`config.mk`:
```
export PLATFORM = asap7
export DESIGN_NAME = command_run_sequencer
export DESIGN_NICKNAME = d
export VERILOG_FILES = /design/src/rtl/cmd_run_pkg.sv /design/src/rtl/first_flag_select.sv /design/src/rtl/command_run_sequencer.sv
export SDC_FILE = /design/constraint.sdc
export NUM_CORES = 1
export LEC_CHECK = 0
export ABC_AREA = 1
export BUFFER_PORTS_ARGS = -buffer_cell BUFx4_ASAP7_75t_R
export CORE_MARGIN = 1.2
export CORE_UTILIZATION = 54
export CORNER = BC
export CTS_CLUSTER_SIZE = 40
export DETAILED_ROUTE_END_ITERATION = 7
export PLACE_DENSITY = 0.86
export SLEW_MARGIN = 20
export SYNTH_ARGS = -nofsm -noshare
export SYNTH_HDL_FRONTEND = slang
export SYNTH_SLANG_ARGS = --single-unit
```
`constraint.sdc`:
```
# times in ps, capacitances in fF
create_clock -name clk -period 230 [get_ports clk]
set_input_delay 0 -clock clk [delete_from_list [all_inputs] [get_ports clk]]
set_output_delay 0 -clock clk [all_outputs]
set_load 5 [all_outputs]
```
`src/rtl/cmd_run_pkg.sv`:
```
// Shared types and defaults for the command run sequencer.
package cmd_run_pkg;

    typedef enum logic [1:0] {
        IDLE,
        SELECT,
        EXEC,
        RESP
    } state_e;

    typedef enum logic {
        SEL_COMMAND = 1'b0,
        SEL_FLAG    = 1'b1
    } exec_sel_e;

    localparam int DEFAULT_TIMEOUT_EXIT = 124;

endpackage

```
`src/rtl/first_flag_select.sv`:
```
// Lowest-set-bit priority encoder: picks the terminating flag whose handler runs.
module first_flag_select #(
    parameter  int NUM_FLAGS = 8,
    localparam int IDX_W     = (NUM_FLAGS > 1) ? $clog2(NUM_FLAGS) : 1
) (
    input  logic [NUM_FLAGS-1:0] hits,
    output logic                 found,
    output logic [IDX_W-1:0]     idx
);

    always_comb begin
        // NOTE: defaults first so every path assigns every output; no latch is inferred.
        found = 1'b0;
        idx   = '0;
        // Scan from the top down so the lowest set bit is the last to write idx.
        for (int i = NUM_FLAGS - 1; i >= 0; i--) begin
            if (hits[i]) begin
                found = 1'b1;
                idx   = IDX_W'(i);
            end
        end
    end

endmodule

```
`src/rtl/command_run_sequencer.sv`:
```
// Sequences one command request at a time onto the shared executor port,
// choosing between the command body and the first terminating flag handler.
module command_run_sequencer
    import cmd_run_pkg::*;
#(
    parameter  int NUM_FLAGS      = 8,
    parameter  int EXIT_W         = 8,
    parameter  int OUT_W          = 16,
    parameter  int TIMEOUT_CYCLES = 1024,
    parameter  int TIMEOUT_EXIT   = DEFAULT_TIMEOUT_EXIT,
    localparam int IDX_W          = (NUM_FLAGS > 1) ? $clog2(NUM_FLAGS) : 1,
    localparam int CNT_W          = (TIMEOUT_CYCLES < 1) ? 1 : $clog2(TIMEOUT_CYCLES + 1)
) (
    input  logic                 clk,
    input  logic                 rst_n,
    input  logic                 cmd_valid,
    output logic                 cmd_ready,
    input  logic [NUM_FLAGS-1:0] cmd_flags,
    input  logic [NUM_FLAGS-1:0] cmd_term_mask,
    output logic                 exec_req,
    output logic                 exec_sel,
    output logic [IDX_W-1:0]     exec_flag_idx,
    input  logic                 exec_done,
    input  logic [EXIT_W-1:0]    exec_exit_code,
    input  logic [OUT_W-1:0]     exec_output,
    output logic                 res_valid,
    input  logic                 res_ready,
    output logic [EXIT_W-1:0]    res_exit_code,
    output logic [OUT_W-1:0]     res_output,
    output logic                 res_timeout,
    output logic                 busy
);

    state_e               state_q, state_d;
    logic [NUM_FLAGS-1:0] hits_q, hits_d;
    exec_sel_e            sel_q, sel_d;
    logic [IDX_W-1:0]     idx_q, idx_d;
    logic [CNT_W-1:0]     cnt_q, cnt_d;
    logic [EXIT_W-1:0]    exit_q, exit_d;
    logic [OUT_W-1:0]     out_q, out_d;
    logic                 to_q, to_d;
    logic                 ready_q;

    logic                 enc_found;
    logic [IDX_W-1:0]     enc_idx;
    logic                 expired;

    first_flag_select #(
        .NUM_FLAGS(NUM_FLAGS)
    ) u_first_flag_select (
        .hits (hits_q),
        .found(enc_found),
        .idx  (enc_idx)
    );

    // A zero timeout never expires, leaving the executor unbounded.
    assign expired = (TIMEOUT_CYCLES != 0) && (cnt_q == CNT_W'(TIMEOUT_CYCLES));

    always_comb begin
        state_d = state_q;
        hits_d  = hits_q;
        sel_d   = sel_q;
        idx_d   = idx_q;
        cnt_d   = cnt_q;
        exit_d  = exit_q;
        out_d   = out_q;
        to_d    = to_q;
        case (state_q)
            IDLE: begin
                if (cmd_valid && ready_q) begin
                    hits_d  = cmd_flags & cmd_term_mask;
                    state_d = SELECT;
                end
            end
            SELECT: begin
                sel_d   = enc_found ? SEL_FLAG : SEL_COMMAND;
                idx_d   = enc_found ? enc_idx : '0;
                cnt_d   = '0;
                state_d = EXEC;
            end
            EXEC: begin
                // A completion in the expiry cycle still reports the executor's result.
                if (exec_done) begin
                    exit_d  = exec_exit_code;
                    out_d   = exec_output;
                    to_d    = 1'b0;
                    state_d = RESP;
                end else if (expired) begin
                    exit_d  = EXIT_W'(TIMEOUT_EXIT);
                    out_d   = '0;
                    to_d    = 1'b1;
                    state_d = RESP;
                end else if (TIMEOUT_CYCLES != 0) begin
                    cnt_d = cnt_q + CNT_W'(1);
                end
            end
            RESP: begin
                if (res_ready) begin
                    state_d = IDLE;
                end
            end
            default: state_d = IDLE;
        endcase
    end

    always_ff @(posedge clk or negedge rst_n) begin
        if (!rst_n) begin
            state_q <= IDLE;
            hits_q  <= '0;
            sel_q   <= SEL_COMMAND;
            idx_q   <= '0;
            cnt_q   <= '0;
            exit_q  <= '0;
            out_q   <= '0;
            to_q    <= 1'b0;
            ready_q <= 1'b0;
        end else begin
            // NOTE: non-blocking assignments so every register samples pre-edge values.
            state_q <= state_d;
            hits_q  <= hits_d;
            sel_q   <= sel_d;
            idx_q   <= idx_d;
            cnt_q   <= cnt_d;
            exit_q  <= exit_d;
            out_q   <= out_d;
            to_q    <= to_d;
            ready_q <= (state_d == IDLE);
        end
    end

    // cmd_ready is registered so it stays low throughout reset and rises one cycle after release.
    assign cmd_ready     = ready_q;
    assign exec_req      = (state_q == EXEC);
    assign exec_sel      = sel_q;
    assign exec_flag_idx = idx_q;
    assign res_valid     = (state_q == RESP);
    assign res_exit_code = exit_q;
    assign res_output    = out_q;
    assign res_timeout   = to_q;
    assign busy          = (state_q != IDLE);

endmodule

```
# Yosys cells after proc, flatten, opt, wreduce, memory -nomap -nowiden
# Index checks and enable logic that the tools add are counted.
word_totals:
  ff_bits: 51
op_classes:
  n_mux: 32
  n_addsub: 1
  n_reduce_logical: 9
  n_eq_ne: 6
  bitwise_logic: 1
op_table:
  columns: ["cell", "count"]
  rows:
  - ["$mux W16", 2]
  - ["$mux W3", 9]
  - ["$mux W11", 2]
  - ["$pmux W11 S2", 1]
  - ["$mux W8", 2]
  - ["$add A11 B1 Y11 const B", 1]
  - ["$eq A11 B11 Y1 const B", 1]
  - ["$mux W1", 11]
  - ["$and A8 B8 Y8", 1]
  - ["$mux W2", 4]
  - ["$pmux W2 S4", 1]
  - ["$reduce_bool A2 Y1", 3]
  - ["$eq A2 B2 Y1 const B", 2]
  - ["$logic_not A2 Y1", 2]
  - ["$ne A2 B2 Y1 const B", 2]
  - ["$reduce_and A2 Y1", 2]
  - ["$reduce_and A3 Y1", 1]
  - ["$eq A2 B1 Y1 const B", 1]
  - ["$logic_and A1 B1 Y1", 1]

# Depth between registers and ports, before layout
depth:
  ltp_word: 9
  depth_mapped: 9
  mapped_depth_nobuf: 8

# Hierarchy
# From an unflattened synthesis, not the netlist that was laid out.
hier_totals:
  cells_unflattened: 264
  hier_area_um2: 37.966
modules_own_cells:
  columns: ["module", "seq_area_each_um2", "area_each_um2", "n_inst", "cells_each"]
  rows:
  - ["command_run_sequencer", 19.333, 36.188, 1, 242]
  - ["first_flag_select", 0.000, 1.779, 1, 22]

# Worst setup path before layout
# Ideal clock, no wire load.
synth_path:
  path_kind: "reg2reg"
  start: "reg cnt_q[9]"
  end: "reg exit_q[0] (netlist: res_exit_code[0])"
  path_slack_ps: 45.4
  path_stages_with_launch: 8
  required_ps: 215.3
  setup_time_ps: 14.7
  arrival_time_ps: 169.9
  cell_sequence: "DFFASRHQNx1 NAND2x2 NOR2x1 NAND2x1 OAI21x1 NAND2x2 BUFx6f AO22x2"
synth_via:
  elab_chain_cells: 3
synth_lines:
  columns: ["item", "line_no", "source"]
  rows:
  - ["start, declared", "command_run_sequencer.sv:38", "logic [CNT_W-1:0] cnt_q, cnt_d;"]
  - ["start signal, assigned", "command_run_sequencer.sv:123", "cnt_q <= cnt_d;"]
  - ["$eq A11 B11 Y1", "command_run_sequencer.sv:57", "assign expired = (TIMEOUT_CYCLES != 0) && (cnt_q == CNT_W'(TIMEOUT_CYCLES));"]
  - ["$reduce_bool A2 Y1 (no source line)", null, null]
  - ["$reduce_and A2 Y1 (no source line)", null, null]
  - ["end signal, assigned", "command_run_sequencer.sv:124", "exit_q <= exit_d;"]
  - ["end, declared", "command_run_sequencer.sv:39", "logic [EXIT_W-1:0] exit_q, exit_d;"]
# No other way between the ends.
# A chain may end at the register's enable or synchronous reset.

# Worst setup path after layout
layout_path:
  start: "reg cnt_q[9]"
  end: "reg exit_q[7] (netlist: res_exit_code[7])"
# Same word-level chain as after synthesis.

==> out/summary.txt <==
Outcome: finished, final reports clean
Design area: 58.80 µm²
RSZ-0062 raised after global routing: no
Mapped Cells: 265
Launch point of the worst reg-to-reg path: cnt_q[9]
R2R cell count: 7
Fill count: 242
Chip height: 10.87 µm
First-pass GRT wire length: 1.550 mm
Final ANT Viol Nets: 0
Final setup fails: 0
Post-synthesis simple-gate area fraction: 0.2079
Synth area leader: DFFASRHQNx1
Worst-path clk slew: 41 ps
Clk sinks: 51
Horiz. Die Dim: 10.87 µm
Measured slew at the worst slew-check pin: 179.1 ps
Post-synthesis compound-gate area fraction: 0.1804
Combinational family with the most area after synthesis: simple AND/OR/NAND/NOR gates
Post-synthesis adder-cell area fraction: 0
Post-synth cell types: 29
Synthesized cell area: 38.71 µm²
Final hold slack: 2.033 ps
Worst IR drop on VDD: 10.02 mV
Reg area: 19.33 µm²
Relative slew slack: 0.4404
WL M4: 100 µm
Die ar.: 118.1 µm²
Fin util: 0.8618
Leak Pwr: 28.52 nW
Starting Density: 0.5673
Worst R2R End: res_exit_code[7]
Synth Flop Type: DFFASRHQNx1
Fmax: 4590 MHz
Area occupied by multi-input gates: 15.82 µm²
HP Class: in -> async
Number of max-cap violations: 0
Nets@finish: 548
I/O Buffers: 77
Setup bufs post-CTS: 0
Layout cell share with drive strength beyond 1: 0.4603
Sequential share of the synthesized area: 0.4994
Area grow syn2layout: 51.90%
Final RePlAce weighted congestion: 0.5243
GRT Residual Overflow: 0
Top-count cell post-synth: INVx1
Drt wl/cell: 1.764 µm
Vias/cell: 5.892
Dpl hpwl: 585.3 µm
Critical path arrival: 250 ps
H-tree depth: 2
Final wirelength: 995 µm
PwrDens: 30110 mW/mm²
Total CTS buffers: 5
Critical path fanouts, max: 13
Fin cells: 564
Ys async rst share: 1.000
Max-slew violations: 0
Insertion delay to the later sink of the worst-skew pair: 44 ps
Detailed-router iteration count before antenna repair: 3
Final period util: 0.9472
M2 WL: 341 µm
DP Cell Count: 445
Setup WS pre-CTS: 27.45 ps
Longest Clk Path Bufs: 2
Fin worst setup slack: 12.15 ps
IO Pins: 78
Row Count: 30
Total GRT Usage: 0.09922
CTS tree: built
Tmin final: 217.8 ps
Hold Vio Cnt, Final: 0
Top cell type's share of synthesized area: 0.4994
Largest net degree at the start of global routing: 52
Routed via count: 3323
Setup TNS: 0 ps
Synth top cells by count: INVx1, DFFASRHQNx1, NAND2x1
Drc violations: 0
Synth area leaders: DFFASRHQNx1, INVx1, NAND2x1
Total power: 1.770 mW
DR iter-0 viols: 37
Req. time, crit path: 262 ps
Root Driver: BUFx2
Startpoint Class: register
Setup crit end kind: register
Register bit total from synthesis: 51
Xor-xnor portion of the synthesized cell area: 0.01657
M3 WL: 526 µm
Vias in the first global route: 3123
CP Class: reg -> reg
Area after DPL: 49.72 µm²
R2R Setup Slk: 12 ps
ANT cells: 0
Syn. warnings: 1
Final Skew: 4.482 ps
Avg Inst Size Synth: 0.1461 µm²
Core box area: 68.23 µm²
-- critical path, cell delays in order (launching register included) --
cell         delay, ps
DFFASRHQNx1         64
NAND2x2             16
NOR2x1              11
NAND2x1             14
OAI21x1             25
NAND2x2             39
AO22x2              22
BUFx2               13
-- kinds of logic after synthesis --
family                    Yosys count
xor gates and xnor gates            4
other                               1
AOI/OAI and AO/OA                  58
buffers and inverters              69
and+or+nand+nor                    82
DFF                                51
-- per-layer routing --
layer / vias to the layer above / global-route usage / part of all wire
M1: 1263 / - / -
M4: 33 / 0.02460 / 0.10
M6: 0 / 0 / 0
M7: - / 0 / 0
M3: 244 / 0.2161 / 0.53
M2: 1783 / 0.2143 / 0.34
M5: 0 / 0.02408 / 0.027
-- placed cells by master (no fill, tap or decap), drive strengths merged, types with 9 or more instances in the layout --
cell type,instances
BUF,194
INV,62
NAND2,29
NOR2,26
TIEHI,51
DFFASRHQN,51
AND3,11
AOI21,9
AO21,15
AO22,20
-- area by class of cell --
cell class | count | share of cell area
well taps | 60 | 0.02975
multi-input cells | 145 | 0.2690
repair buffers | 189 | 0.2730
flip-flops and latches | 51 | 0.3288
inverters | 60 | 0.04587
tie cells | 51 | 0.03794
clock buffers | 5 | 0.006199
clock inverters | 3 | 0.009422
-- worst max path at each step --
stage | startpoint | endpoint | slack [ps] | cells past startpoint
after floorplan | cnt_q[9] | res_exit_code[0] | 45 | 7
after global placement | cnt_q[9] | res_output[12] | 31 | 6
after detailed placement | cnt_q[9] | res_output[3] | 27 | 6
after CTS | cnt_q[9] | res_exit_code[1] | 7 | 7
after global routing | cnt_q[9] | res_output[4] | 7 | 7
final | cnt_q[9] | res_exit_code[7] | 12 | 7
-- power breakdown --
part / internal (mW) / total [mW] / switching, mW / leakage (nW)
combinational: 0.477 / 1.04 / 0.565 / 22.4
clock: 0.0447 / 0.170 / 0.125 / 0.496
sequential: 0.471 / 0.558 / 0.0876 / 5.67
total: 0.992 / 1.77 / 0.778 / 28.5
-- state kept, by name, summed over array words and instances (netlist names) --
signal	flops
res_exit_code	8
res_output	16
res_timeout	1
state_q	2
exec_flag_idx	3
cmd_ready	1
exec_sel	1
cnt_q	11
hits_q	8
-- timing repair --
item | in CTS | in global routing
hold endpoints to repair | 91 | 7
hold buffers | 101 | 9
endpoints found under the setup margin | 0 | 18
gates resized for setup | 0 | 1
Note: power is estimated with default switching activity, not from simulation.
